$ cat config.mk
export PLATFORM = asap7
export DESIGN_NAME = apb_to_tl_flat
export DESIGN_NICKNAME = d
export VERILOG_FILES = /design/src/rtl/apb_to_tl_if.sv /design/src/rtl/apb_to_tl.sv /design/src/flat_wrapper.sv
export SDC_FILE = /design/constraint.sdc
export NUM_CORES = 1
export LEC_CHECK = 0
export BUFFER_PORTS_ARGS = -buffer_cell BUFx4_ASAP7_75t_R
export CORE_MARGIN = 1
export CORE_UTILIZATION = 52
export CORNER = TC
export DETAILED_ROUTE_END_ITERATION = 12
export PLACE_DENSITY = 0.95
export SLEW_MARGIN = 20
export SYNTH_ARGS = -nofsm -noshare
export SYNTH_HDL_FRONTEND = slang
export SYNTH_SLANG_ARGS = --single-unit
export TNS_END_PERCENT = 50
$ cat constraint.sdc
# times in ps, capacitances in fF
create_clock -name clk_i -period 410 [get_ports clk_i]
set_input_delay 20.5 -clock clk_i [delete_from_list [all_inputs] [get_ports clk_i]]
set_output_delay 20.5 -clock clk_i [all_outputs]
set_load 0.5 [all_outputs]
$ cat src/rtl/apb_to_tl_if.sv
// Bus bundle for apb_to_tl: APB3 completer side plus TileLink-UL channels A and D.
// The slave modport is the bridge's view; the master modport is the view of
// everything around it (APB initiator and TL fabric).
interface apb_to_tl_if #(
    parameter int ADDR_WIDTH = 32,
    parameter int DATA_WIDTH = 32
);
    logic                      psel_i;
    logic                      penable_i;
    logic                      pwrite_i;
    logic [ADDR_WIDTH-1:0]     paddr_i;
    logic [DATA_WIDTH-1:0]     pwdata_i;
    logic [DATA_WIDTH-1:0]     prdata_o;
    logic                      pready_o;
    logic                      pslverr_o;

    logic                      tl_a_valid_o;
    logic                      tl_a_ready_i;
    logic [2:0]                tl_a_opcode_o;
    logic [2:0]                tl_a_param_o;
    logic [2:0]                tl_a_size_o;
    logic [3:0]                tl_a_source_o;
    logic [ADDR_WIDTH-1:0]     tl_a_address_o;
    logic [DATA_WIDTH/8-1:0]   tl_a_mask_o;
    logic [DATA_WIDTH-1:0]     tl_a_data_o;

    logic                      tl_d_valid_i;
    logic                      tl_d_ready_o;
    logic [2:0]                tl_d_opcode_i;
    logic                      tl_d_denied_i;
    logic                      tl_d_corrupt_i;
    logic [DATA_WIDTH-1:0]     tl_d_data_i;

    modport slave (
        input  psel_i, penable_i, pwrite_i, paddr_i, pwdata_i,
        output prdata_o, pready_o, pslverr_o,
        output tl_a_valid_o, tl_a_opcode_o, tl_a_param_o, tl_a_size_o,
               tl_a_source_o, tl_a_address_o, tl_a_mask_o, tl_a_data_o,
        input  tl_a_ready_i,
        input  tl_d_valid_i, tl_d_opcode_i, tl_d_denied_i, tl_d_corrupt_i, tl_d_data_i,
        output tl_d_ready_o
    );

    modport master (
        output psel_i, penable_i, pwrite_i, paddr_i, pwdata_i,
        input  prdata_o, pready_o, pslverr_o,
        input  tl_a_valid_o, tl_a_opcode_o, tl_a_param_o, tl_a_size_o,
               tl_a_source_o, tl_a_address_o, tl_a_mask_o, tl_a_data_o,
        output tl_a_ready_i,
        output tl_d_valid_i, tl_d_opcode_i, tl_d_denied_i, tl_d_corrupt_i, tl_d_data_i,
        input  tl_d_ready_o
    );
endinterface

$ cat src/rtl/apb_to_tl.sv
// APB3 completer to TileLink-UL bridge, one transaction outstanding.
// Each APB access becomes one Get/PutFullData on channel A; the channel D beat
// completes the APB transfer. Misaligned addresses are rejected locally.
// Optional macro APB_TO_TL_TIMEOUT_EN: bounds the D wait to TIMEOUT_CYCLES and
// then drains the late D beat before accepting new APB transfers.
module apb_to_tl #(
    parameter int          ADDR_WIDTH     = 32,
    parameter int          DATA_WIDTH     = 32,
    parameter logic [3:0]  SOURCE_ID      = 4'd0,
    parameter int          TIMEOUT_CYCLES = 1024
) (
    input  logic           clk_i,
    input  logic           rst_i,
    apb_to_tl_if.slave     bus
);

    localparam int STRB_W = DATA_WIDTH / 8;
    localparam int SIZE   = $clog2(STRB_W);

    localparam logic [2:0] OP_GET      = 3'd4;
    localparam logic [2:0] OP_PUT_FULL = 3'd0;
    localparam logic [2:0] OP_ACK      = 3'd0;
    localparam logic [2:0] OP_ACK_DATA = 3'd1;

    // Elaboration guard: a timeout shorter than two cycles cannot be counted.
    if (TIMEOUT_CYCLES < 2) begin : g_bad_timeout
        $error("apb_to_tl: TIMEOUT_CYCLES must be at least 2");
    end

`ifdef APB_TO_TL_TIMEOUT_EN
    typedef enum logic [2:0] {IDLE, A_REQ, D_WAIT, RESP, DRAIN} state_e;
    localparam int CNT_W = $clog2(TIMEOUT_CYCLES);
    logic [CNT_W-1:0] cnt_q, cnt_d;
    logic             to_q, to_d;
`else
    typedef enum logic [1:0] {IDLE, A_REQ, D_WAIT, RESP} state_e;
`endif

    state_e                state_q, state_d;
    logic                  write_q, write_d;
    logic [ADDR_WIDTH-1:0] addr_q, addr_d;
    logic [DATA_WIDTH-1:0] wdata_q, wdata_d;
    logic [DATA_WIDTH-1:0] rdata_q, rdata_d;
    logic                  err_q, err_d;

    logic                  a_valid;
    logic                  d_ready;
    logic                  resp;
    logic                  d_err;

    // Response error from the D beat as seen in D_WAIT.
    always_comb begin
        d_err = bus.tl_d_denied_i
              | (bus.tl_d_opcode_i != (write_q ? OP_ACK : OP_ACK_DATA))
              | (~write_q & bus.tl_d_corrupt_i);
    end

    // Control state: reset returns to IDLE and aborts anything in flight.
    always_ff @(posedge clk_i) begin
        if (rst_i) begin
            state_q <= IDLE;
            err_q   <= 1'b0;
`ifdef APB_TO_TL_TIMEOUT_EN
            cnt_q   <= '0;
            to_q    <= 1'b0;
`endif
        end else begin
            state_q <= state_d;
            err_q   <= err_d;
`ifdef APB_TO_TL_TIMEOUT_EN
            cnt_q   <= cnt_d;
            to_q    <= to_d;
`endif
        end
    end

    // Latched request and response data; only observed once qualified by state.
    always_ff @(posedge clk_i) begin
        write_q <= write_d;
        addr_q  <= addr_d;
        wdata_q <= wdata_d;
        rdata_q <= rdata_d;
    end

    // Next-state logic and handshake outputs.
    always_comb begin
        state_d = state_q;
        write_d = write_q;
        addr_d  = addr_q;
        wdata_d = wdata_q;
        rdata_d = rdata_q;
        err_d   = err_q;
        a_valid = 1'b0;
        d_ready = 1'b0;
        resp    = 1'b0;
`ifdef APB_TO_TL_TIMEOUT_EN
        cnt_d   = cnt_q;
        to_d    = to_q;
`endif
        case (state_q)
            IDLE: begin
                if (bus.psel_i && bus.penable_i) begin
                    write_d = bus.pwrite_i;
                    addr_d  = bus.paddr_i;
                    wdata_d = bus.pwdata_i;
                    rdata_d = '0;
                    if (|bus.paddr_i[SIZE-1:0]) begin
                        err_d   = 1'b1;
                        state_d = RESP;
                    end else begin
                        err_d   = 1'b0;
                        state_d = A_REQ;
                    end
                end
            end
            A_REQ: begin
                a_valid = 1'b1;
                if (bus.tl_a_ready_i) begin
                    state_d = D_WAIT;
`ifdef APB_TO_TL_TIMEOUT_EN
                    cnt_d   = '0;
`endif
                end
            end
            D_WAIT: begin
                d_ready = 1'b1;
                if (bus.tl_d_valid_i) begin
                    err_d   = d_err;
                    rdata_d = (d_err || write_q) ? '0 : bus.tl_d_data_i;
                    state_d = RESP;
`ifdef APB_TO_TL_TIMEOUT_EN
                end else if (cnt_q == CNT_W'(TIMEOUT_CYCLES - 1)) begin
                    err_d   = 1'b1;
                    rdata_d = '0;
                    to_d    = 1'b1;
                    state_d = RESP;
                end else begin
                    cnt_d   = cnt_q + 1'b1;
`endif
                end
            end
            RESP: begin
                resp = 1'b1;
`ifdef APB_TO_TL_TIMEOUT_EN
                to_d    = 1'b0;
                state_d = to_q ? DRAIN : IDLE;
`else
                state_d = IDLE;
`endif
            end
`ifdef APB_TO_TL_TIMEOUT_EN
            DRAIN: begin
                // The late D beat of the timed-out request is swallowed here.
                d_ready = 1'b1;
                if (bus.tl_d_valid_i) begin
                    state_d = IDLE;
                end
            end
`endif
            default: begin
                state_d = IDLE;
            end
        endcase
    end

    assign bus.tl_a_valid_o   = a_valid;
    assign bus.tl_a_opcode_o  = write_q ? OP_PUT_FULL : OP_GET;
    assign bus.tl_a_param_o   = 3'd0;
    assign bus.tl_a_size_o    = 3'(SIZE);
    assign bus.tl_a_source_o  = SOURCE_ID;
    assign bus.tl_a_address_o = addr_q;
    assign bus.tl_a_mask_o    = {STRB_W{1'b1}};
    assign bus.tl_a_data_o    = write_q ? wdata_q : '0;
    assign bus.tl_d_ready_o   = d_ready;
    assign bus.pready_o       = resp;
    assign bus.pslverr_o      = resp & err_q;
    assign bus.prdata_o       = resp ? rdata_q : '0;

endmodule
$ cat src/flat_wrapper.sv
// flat-port wrapper written by rule: the top's interface ports become plain ports
module apb_to_tl_flat 
#(
    parameter int          ADDR_WIDTH     = 32,
    parameter int          DATA_WIDTH     = 32,
    parameter logic [3:0]  SOURCE_ID      = 4'd0,
    parameter int          TIMEOUT_CYCLES = 1024
)
  (clk_i, rst_i, bus_psel_i, bus_penable_i, bus_pwrite_i, bus_paddr_i, bus_pwdata_i, bus_prdata_o, bus_pready_o, bus_pslverr_o, bus_tl_a_valid_o, bus_tl_a_opcode_o, bus_tl_a_param_o, bus_tl_a_size_o, bus_tl_a_source_o, bus_tl_a_address_o, bus_tl_a_mask_o, bus_tl_a_data_o, bus_tl_a_ready_i, bus_tl_d_valid_i, bus_tl_d_opcode_i, bus_tl_d_denied_i, bus_tl_d_corrupt_i, bus_tl_d_data_i, bus_tl_d_ready_o);
  apb_to_tl_if #(.ADDR_WIDTH(ADDR_WIDTH), .DATA_WIDTH(DATA_WIDTH)) bus_i ();
  input  logic clk_i;
  input  logic rst_i;
  input wire logic [$bits(bus_i.psel_i)-1:0] bus_psel_i;
  input wire logic [$bits(bus_i.penable_i)-1:0] bus_penable_i;
  input wire logic [$bits(bus_i.pwrite_i)-1:0] bus_pwrite_i;
  input wire logic [$bits(bus_i.paddr_i)-1:0] bus_paddr_i;
  input wire logic [$bits(bus_i.pwdata_i)-1:0] bus_pwdata_i;
  output wire logic [$bits(bus_i.prdata_o)-1:0] bus_prdata_o;
  output wire logic [$bits(bus_i.pready_o)-1:0] bus_pready_o;
  output wire logic [$bits(bus_i.pslverr_o)-1:0] bus_pslverr_o;
  output wire logic [$bits(bus_i.tl_a_valid_o)-1:0] bus_tl_a_valid_o;
  output wire logic [$bits(bus_i.tl_a_opcode_o)-1:0] bus_tl_a_opcode_o;
  output wire logic [$bits(bus_i.tl_a_param_o)-1:0] bus_tl_a_param_o;
  output wire logic [$bits(bus_i.tl_a_size_o)-1:0] bus_tl_a_size_o;
  output wire logic [$bits(bus_i.tl_a_source_o)-1:0] bus_tl_a_source_o;
  output wire logic [$bits(bus_i.tl_a_address_o)-1:0] bus_tl_a_address_o;
  output wire logic [$bits(bus_i.tl_a_mask_o)-1:0] bus_tl_a_mask_o;
  output wire logic [$bits(bus_i.tl_a_data_o)-1:0] bus_tl_a_data_o;
  input wire logic [$bits(bus_i.tl_a_ready_i)-1:0] bus_tl_a_ready_i;
  input wire logic [$bits(bus_i.tl_d_valid_i)-1:0] bus_tl_d_valid_i;
  input wire logic [$bits(bus_i.tl_d_opcode_i)-1:0] bus_tl_d_opcode_i;
  input wire logic [$bits(bus_i.tl_d_denied_i)-1:0] bus_tl_d_denied_i;
  input wire logic [$bits(bus_i.tl_d_corrupt_i)-1:0] bus_tl_d_corrupt_i;
  input wire logic [$bits(bus_i.tl_d_data_i)-1:0] bus_tl_d_data_i;
  output wire logic [$bits(bus_i.tl_d_ready_o)-1:0] bus_tl_d_ready_o;
  assign bus_i.psel_i = bus_psel_i;
  assign bus_i.penable_i = bus_penable_i;
  assign bus_i.pwrite_i = bus_pwrite_i;
  assign bus_i.paddr_i = bus_paddr_i;
  assign bus_i.pwdata_i = bus_pwdata_i;
  assign bus_prdata_o = bus_i.prdata_o;
  assign bus_pready_o = bus_i.pready_o;
  assign bus_pslverr_o = bus_i.pslverr_o;
  assign bus_tl_a_valid_o = bus_i.tl_a_valid_o;
  assign bus_tl_a_opcode_o = bus_i.tl_a_opcode_o;
  assign bus_tl_a_param_o = bus_i.tl_a_param_o;
  assign bus_tl_a_size_o = bus_i.tl_a_size_o;
  assign bus_tl_a_source_o = bus_i.tl_a_source_o;
  assign bus_tl_a_address_o = bus_i.tl_a_address_o;
  assign bus_tl_a_mask_o = bus_i.tl_a_mask_o;
  assign bus_tl_a_data_o = bus_i.tl_a_data_o;
  assign bus_i.tl_a_ready_i = bus_tl_a_ready_i;
  assign bus_i.tl_d_valid_i = bus_tl_d_valid_i;
  assign bus_i.tl_d_opcode_i = bus_tl_d_opcode_i;
  assign bus_i.tl_d_denied_i = bus_tl_d_denied_i;
  assign bus_i.tl_d_corrupt_i = bus_tl_d_corrupt_i;
  assign bus_i.tl_d_data_i = bus_tl_d_data_i;
  assign bus_tl_d_ready_o = bus_i.tl_d_ready_o;
  apb_to_tl #(.ADDR_WIDTH(ADDR_WIDTH), .DATA_WIDTH(DATA_WIDTH), .SOURCE_ID(SOURCE_ID), .TIMEOUT_CYCLES(TIMEOUT_CYCLES)) u_core (.clk_i(clk_i), .rst_i(rst_i), .bus(bus_i));
endmodule
==> results.cfg, run 1 <==
[run_status]
outcome = completed

[layout]
diodes = 0
area_growth_pct = 59.2
fin_cells = 914
layout_commonest_cell = BUFx4
fillers = 393
layout_common_cells = 217 x BUFx4, 165 x BUFx2, 99 x DFFHQNx1
drive_gt1_frac = 0.500
fin_area_um2 = 95.2
final_util = 0.846
fin_nets = 939

[placement]
hpwl_um = 1130
gp_congestion = 0.550
placed_cells = 734
place_area_um2 = 80.9
port_buffers = 208
pre_cts_ws_ps = 107

[die]
placement_rows = 39
initial_core_util = 0.531
die_w_um = 12.7
core_area_um2 = 113
design.die.area_um2 = 162
die_h_um = 12.7
pin_count = 225

[clocking]
root_buffer = BUFx4
cts_resized = 0
clockBufferDepth = 2
cts.sinks = 100
clk_pin_slew_ps = 29
clk_latency_ps = 64
h-tree-depth = 3
numCtsBuffers = 9
cts_tree = done
post_cts.repair.setup_buffers = 0

[run]
cap_violations = 0

[pwr]
power.density_nw_per_um2 = 9470
switchingPower_uw = 246
clockPowerShare = 0.230
seqPwrFrac = 0.456
p_int_uw = 657
switching_share = 0.272
vdd_drop_max_mv = 5.84
power_uw = 902
combPwrFrac = 0.313
p_leak_nw = 90.6

[sta]
skew_ps = 3.67
whs_ps = 3.99
tns_ps = 0
worst_slack_ps = 57.8
worst_pin_slew_ps = 192
min_period_ps = 352
max_freq_mhz = 2840
fin_crit_sh = 0.859
setup_violations = 0
hold_viol_final = 0
final_max_slew_viol_count = 0
rsz0062_at_grt = no
maxSlewHeadroom = 0.401

[synth]
yosys.area_share.simple = 0.218
synthesis.area_um2 = 59.8
seq_area_frac_synth = 0.487
synth_top_cells_by_area = DFFHQNx1 49%, NOR2x1 14%, AO21x1 9.5%, AO32x1 5.3%, INVx1 5.2%
ys_seq_elements = 100
syn-instance-count = 476
synth_comb_area_leader = simple AND/OR/NAND/NOR gates
ys_warn_count = 1
synth_top_area_frac = 0.487
synth_area_per_cell_um2 = 0.126
synth_top_area_cell = DFFHQNx1
synth_xor_area_frac = 0
synthAdderAreaFrac = 0
synth_compound_area_frac = 0.176
synth_cell_types = 25

[global_route]
grt_usage = 0.134
grt_max_degree = 38
grt_pass1_wl_um = 2800
grt.overflow.total = 0
grt_pass1_vias = 5719

[routing]
drt_wl_total_um = 1850
viasPerCell = 6.28
route.vias.total = 5737
drtPass1Iterations = 4
drc = 0
drt.antenna.violating_nets = 0
drt_iter0_drc = 108
wl_per_cell_um = 2.02

[worst_setup_path]
critPathKind = reg -> out
crit_slowest_cell = OR2x2
crit_path_end_kind = output pin
arrival_ps = 332
crit_path_start = u_core.state_q[1]$_SDFFE_PP0P_
r2r_start = u_core.state_q[0]$_SDFFE_PP0P_
worstPathRequired_ps = 390
ff2ff_path_depth = 5
regToRegEndpoint = u_core.wdata_q[8]$_DFFE_PP_
ff2ff_setup_slack_ps = 94
startpoint_type = flop
critPathMaxStageDelay_ps = 108
path_cells = OR2x2, NOR2x1, BUFx4
crit_path_max_fanout = 34

[worst_hold_path]
holdCritStartpoint = bus_tl_a_ready_i
whs_path_depth = 4
hp-class = in -> reg
worstHoldEndpoint = u_core.state_q[0]$_SDFFE_PP0P_
==> power by group through the flow <==
stage	Clock [mW]	Sequential [mW]	Combinational, mW
floorplan	0	0.418	0.142
global placement	0	0.422	0.246
detailed placement	0	0.423	0.251
CTS	0.207	0.410	0.277
global route	0.215	0.415	0.295
finish	0.208	0.412	0.283
==> how the worst max path moves through the flow <==
stage | to | slack (ps) | cells after the start
floorplan | u_core.rdata_q[10]$_SDFFCE_PP0P_ | 165 | 5
CTS | bus_prdata_o[27] | 68 | 3
detailed placement | u_core.wdata_q[5]$_DFFE_PP_ | 107 | 4
finish | bus_prdata_o[16] | 58 | 3
global route | bus_prdata_o[16] | 47 | 3
global placement | u_core.wdata_q[5]$_DFFE_PP_ | 116 | 4
==> layout make-up <==
cell class,count,area [um^2],area share
inverters,72,3.18,0.0334
clock inverters,2,0.204,0.00214
multi-input cells,252,23.6,0.248
flip-flops and latches,100,29.2,0.306
tie cells,16,0.700,0.00735
clock buffers,14,2.19,0.0230
well taps,78,2.27,0.0239
repair buffers,380,33.9,0.356
==> timing repair <==
action / in CTS / in global routing
hold endpoints to repair: 100 / 13
hold buffers: 151 / 13
endpoints found under the setup margin: 0 / 0
==> worst max-delay path, delay by kind of cell, from the launching register on <==
kind          cells  cell delay [ps]
simple gates      2              140
buf+inv           1               35
flops             1               83
==> Yosys cell counts (all sizes together) <==
master  count
AND2        6
AND3       35
AND4        1
AO21       65
AO211       1
AO32       33
AOI21       1
AOI211      1
BUF        50
DFFHQN    100
INV        72
NAND2       2
NOR2       96
OA21        4
OR2         2
OR3         4
OR5         1
TIEHI       1
TIELO       1
==> per-layer routing <==
layer  wire, um  track usage  vias to the layer above
M1            -            -                     2218
M7            0            0                        -
M3          930        0.291                      473
M5          121       0.0585                        0
M4          226       0.0581                      132
M2          571        0.246                     2914
M6            0            0                        0
==> cell families (layout without fill, tap and decap cells) <==
kind of cell | after synthesis | in the layout
AOI/OAI and AO/OA | 105 | 105
buffers and inverters | 122 | 468
DFF | 100 | 100
other | 2 | 16
and+or+nand+nor | 147 | 147
==> state kept, by name, indices dropped and copies added (netlist names) <==
| name | cells |
|---|---|
| u_core.bus.tl_a_address_o | 32 |
| u_core.rdata_q | 32 |
| u_core.wdata_q | 32 |
| u_core.state_q | 2 |
| u_core.err_q | 1 |
| u_core.write_q | 1 |
(Power assumes the default switching activity.)
==> run 2, diff against run 1 <==
==> constraint.sdc (replaced) <==
# times in ps, capacitances in fF
create_clock -name clk_i -period 410 [get_ports clk_i]
set_input_delay 123 -clock clk_i [delete_from_list [all_inputs] [get_ports clk_i]]
set_output_delay 123 -clock clk_i [all_outputs]
set_load 0.5 [all_outputs]
==> run 2 against run 1 <==
Net effect:
- core utilization is 11 points lower
- sequential share of layout area rose by 4.4 points
- maximum frequency decreased by 12%
- largest cell class is now registers
==> results.cfg, run 2 (synthesized netlist as in run 1, its figures left out) <==
[global_route]
grt_max_degree = 63
grt_pass1_vias = 4543
grt_usage = 0.103
grt_pass1_wl_um = 2170
grt.overflow.total = 0

[pwr]
power.density_nw_per_um2 = 9950
power_uw = 829
vdd_drop_max_mv = 5.61
p_leak_nw = 79.7

[die]
die_w_um = 12.7
design.die.area_um2 = 162
die_h_um = 12.7
pin_count = 225
core_area_um2 = 113
initial_core_util = 0.531
placement_rows = 39

[routing]
m2_length_um = 475
drc = 0
route.m3.wl_um = 625
wl_per_cell_um = 1.87
viasPerCell = 6.21
drtPass1Iterations = 4
route.vias.total = 4673
drt.antenna.violating_nets = 0
drt_iter0_drc = 119
dr_wl_m4_um = 199
drt_wl_total_um = 1410

[worst_hold_path]
hp-class = reg -> reg
holdCritStartpoint = u_core.bus.tl_a_address_o[20]$_DFFE_PP_

[clocking]
clockBufferDepth = 2
clk_pin_slew_ps = 27
cts_tree = done
root_buffer = BUFx4
numCtsBuffers = 9
h-tree-depth = 3
cts.sinks = 100
clk_latency_ps = 63

[worst_setup_path]
startpoint_type = flop
crit_path_max_fanout = 24
worstPathRequired_ps = 287
crit_path_end_kind = output pin
r2r_start = u_core.state_q[0]$_SDFFE_PP0P_
crit_path_start = u_core.state_q[0]$_SDFFE_PP0P_
critPathKind = reg -> out
arrival_ps = 277

[sta]
setup_violations = 0
min_period_ps = 400
fin_crit_sh = 0.976
maxSlewHeadroom = 0.691
final_max_slew_viol_count = 0
hold_viol_final = 0
worst_pin_slew_ps = 98.8
skew_ps = 3.66
max_freq_mhz = 2500
whs_ps = 65.1

[placement]
port_buffers = 208
hpwl_um = 1120
gp_congestion = 0.554
placed_cells = 736

[layout]
fin_nets = 779
drive_gt1_frac = 0.381
diodes = 0
layout_commonest_cell = BUFx4
area_growth_pct = 39.1
multi_input_area_um2 = 23.6
fillers = 553
register_area_um2 = 29.2
layout_common_cells = 217 x BUFx4, 98 x DFFHQNx1, 96 x NOR2x1
fin_cells = 752

[run]
cap_violations = 0

[run_status]
outcome = completed
==> run 2: changes by cell type in the layout (fill, tap and decap cells not counted), sizes merged <==
cell / before / now
BUF: 394 / 234
INV: 74 / 72
==> run 2: area by class of cell <==
type                    instances  share of cell area
tie cells                      16             0.00841
multi-input cells             252               0.284
inverters                      72              0.0382
clock buffers                  14              0.0207
well taps                      78              0.0273
flip-flops and latches        100               0.351
repair buffers                220               0.271
==> run 2: power by group <==
part / switching (mW) / total [mW] / internal [mW]
clock: 0.0877 / 0.165 / 0.0771
sequential: 0.0362 / 0.413 / 0.377
combinational: 0.0952 / 0.251 / 0.155
total: 0.219 / 0.829 / 0.609
==> run 2: what timing repair did <==
item                                   4_1_cts  5_1_grt
setup endpoints to repair                   24       24
hold buffers                                 0        0
setup buffers                                0        2
resized for setup                            2        0
endpoints found under the hold margin        0        0
==> run 2: through the flow <==
stage | utilization | setup slack, ps | instance area, um^2 | setup TNS (ps)
floorplan | - | 102 | 60.4 | 0
global placement | 0.722 | 54.8 | 81.3 | 0
detailed placement | 0.722 | 49.9 | 81.3 | 0
CTS | 0.738 | 1.78 | 83.1 | 0
global route | 0.739 | -0.443 | 83.2 | -0.443
finish | 0.739 | 9.90 | 83.2 | 0
==> run 2: layer usage <==
layer	vias up	GRT usage	share of wire
M5	0	0.0512	0.076
M4	126	0.0625	0.14
M1	1896	-	-
M3	364	0.194	0.44
M2	2287	0.201	0.34
M6	0	0	0
M7	-	0	0
==> run 2: final timing paths <==
check        cells past startpoint  slack (ps)                                       to
min reg2reg                      2          65  u_core.bus.tl_a_address_o[20]$_DFFE_PP_
max reg2reg                      6          96         u_core.rdata_q[10]$_SDFFCE_PP0P_
min                              2          65  u_core.bus.tl_a_address_o[20]$_DFFE_PP_
max                              4          10                         bus_prdata_o[12]
==> run 2: critical path, stage by stage (launching register included) <==
cell	delay, ps
DFFHQNx2	74
OR2x4	53
BUFx6f	38
NOR2x1	17
BUFx4	26
==> run 3, diff against run 2 <==
--- a/config.mk
+++ b/config.mk
@@ -7,8 +7,9 @@
 export LEC_CHECK = 0
 export BUFFER_PORTS_ARGS = -buffer_cell BUFx4_ASAP7_75t_R
 export CORE_MARGIN = 1
-export CORE_UTILIZATION = 52
+export CORE_UTILIZATION = 53
 export CORNER = TC
+export CTS_BUF_LIST = BUFx8_ASAP7_75t_R
 export DETAILED_ROUTE_END_ITERATION = 12
 export PLACE_DENSITY = 0.95
 export SLEW_MARGIN = 20
==> run 3 against run 2 <==
Net effect:
- sequential share of layout area is 0.097 points lower
- clock-buffer cell count is 3 lower
- register-to-register slack got worse by 3 ps
- die area down 1.6%
==> results.cfg, run 3 (synthesized netlist as in run 1, its figures left out) <==
[layout]
layout_common_cells = 208 x BUFx4, 99 x DFFHQNx1, 96 x NOR2x1
multi_input_area_um2 = 23.6
register_area_um2 = 29.2
layout_commonest_cell = BUFx4
fin_nets = 776
diodes = 0
drive_gt1_frac = 0.377
area_growth_pct = 39.5
fillers = 527

[pwr]
p_leak_nw = 79.8
power.density_nw_per_um2 = 10200
combPwrFrac = 0.291
switchingPower_uw = 225
vdd_drop_max_mv = 6.51
clockPowerShare = 0.223
seqPwrFrac = 0.486
switching_share = 0.264
p_int_uw = 627

[worst_hold_path]
worstHoldEndpoint = u_core.bus.tl_a_address_o[24]$_DFFE_PP_
whs_path_depth = 2
hp-class = reg -> reg
holdCritStartpoint = u_core.bus.tl_a_address_o[24]$_DFFE_PP_

[placement]
gp_congestion = 0.540
port_buffers = 208
hpwl_um = 1120
pre_cts_ws_ps = 39.6

[worst_setup_path]
crit_path_end_kind = output pin
arrival_ps = 276
startpoint_type = flop
critPathMaxStageDelay_ps = 78
critPathKind = reg -> out
path_cells = OR2x4, BUFx6f, NOR2x1, BUFx4
ff2ff_setup_slack_ps = 93
r2r_start = u_core.state_q[0]$_SDFFE_PP0P_
crit_path_max_fanout = 15
regToRegEndpoint = u_core.rdata_q[2]$_SDFFCE_PP0P_
cp.depth = 4
worstPathRequired_ps = 287
ff2ff_path_depth = 5
crit_buf_inv = 2
path_delay_family = flip-flops
crit_slowest_cell = DFFHQNx1

[sta]
setup_violations = 0
rsz0062_at_grt = no
skew_ps = 3.46
fin_crit_sh = 0.973
final_max_slew_viol_count = 0
worst_pin_slew_ps = 103
maxSlewHeadroom = 0.677
hold_viol_final = 0
max_freq_mhz = 2510
min_period_ps = 399
worst_slack_ps = 11.0
tns_ps = 0

[clocking]
h-tree-depth = 3
cts_hold_buffers = 0
post_cts.repair.setup_buffers = 0
clk_pin_slew_ps = 19
clockBufferDepth = 2
root_buffer = BUFx8
clk_latency_ps = 54
cts.sinks = 100
cts_tree = done
numCtsBuffers = 9

[die]
pin_count = 225
placement_rows = 39
die_w_um = 12.6
core_area_um2 = 111
design.die.area_um2 = 159
die_h_um = 12.6
initial_core_util = 0.537

[routing]
viasPerCell = 6.31
drt_iter0_drc = 170
wl_per_cell_um = 1.86
drt.antenna.violating_nets = 0
drtPass1Iterations = 3
route.vias.total = 4740
drc = 0
drt_wl_total_um = 1400

[global_route]
grt_pass1_wl_um = 2230
grt_usage = 0.107
grt.overflow.total = 0
grt_pass1_vias = 4748
grt_max_degree = 63

[run]
cap_violations = 0

[run_status]
outcome = completed
[run 3: cell types whose count changed in the layout (fill, tap and decap cells not counted), sizes merged]
cell | before | now
BUF | 234 | 228
INV | 72 | 77
[run 3: layer usage]
| metal | routed length [um] | GRT usage |
|---|---|---|
| M2 | 477 | 0.214 |
| M3 | 617 | 0.197 |
| M4 | 176 | 0.0528 |
| M5 | 127 | 0.0655 |
| M6 | 0 | 0 |
| M7 | 0 | 0 |
[run 3: repair_timing]
| action | 4_1_cts | 5_1_grt |
|---|---|---|
| hold endpoints to repair | 0 | 0 |
| resized for setup | 0 | 1 |
| setup endpoints to repair | 0 | 22 |
[run 3: worst max-delay path by stage]
stage / from / to / slack [ps]
after global placement: bus_psel_i / u_core.rdata_q[5]$_SDFFCE_PP0P_ / 43
after global routing: u_core.state_q[0]$_SDFFE_PP0P_ / bus_prdata_o[25] / 2
after floorplan: u_core.state_q[0]$_SDFFE_PP0P_ / bus_prdata_o[10] / 102
after CTS: u_core.state_q[0]$_SDFFE_PP0P_ / bus_prdata_o[12] / 3
final: u_core.state_q[0]$_SDFFE_PP0P_ / bus_prdata_o[25] / 11
after detailed placement: bus_psel_i / u_core.rdata_q[10]$_SDFFCE_PP0P_ / 40
[run 3: metrics by stage]
| stage | utilization | area, um^2 | instances | power, mW | hold WS [ps] |
|---|---|---|---|---|---|
| after global routing | 0.749 | 83.4 | 751 | 0.879 | 66.6 |
| final | 0.749 | 83.4 | 751 | 0.852 | 65.4 |
| after global placement | 0.728 | 81.2 | 735 | 0.669 | 65.1 |
| after floorplan | - | 60.4 | 490 | 0.560 | 64.3 |
| after CTS | 0.748 | 83.4 | 751 | 0.855 | 65.4 |
| after detailed placement | 0.728 | 81.2 | 735 | 0.674 | 64.9 |
[run 3: layout make-up]
cell class	instances	share of cell area
clock inverter	5	0.00384
tie	16	0.00839
sequential	100	0.350
inverter	72	0.0381
tap	78	0.0273
clock buffer	11	0.0231
timing repair buffer	217	0.267
multi-input combinational	252	0.283
[run 3: power by group through the flow]
stage | clock network [mW] | registers [mW] | logic (mW)
6_report | 0.190 | 0.414 | 0.248
5_1_grt | 0.200 | 0.417 | 0.261
4_1_cts | 0.190 | 0.415 | 0.250
3_5_place_dp | 0 | 0.425 | 0.249
3_3_place_gp | 0 | 0.424 | 0.245
2_1_floorplan | 0 | 0.418 | 0.142
[run 3: worst register-to-register path, stage by stage, from the launching register on]
cell	delay (ps)
DFFHQNx1	78
AND2x4	52
NAND2x2	57
AOI211x1	31
BUFx3	44
AO32x2	50
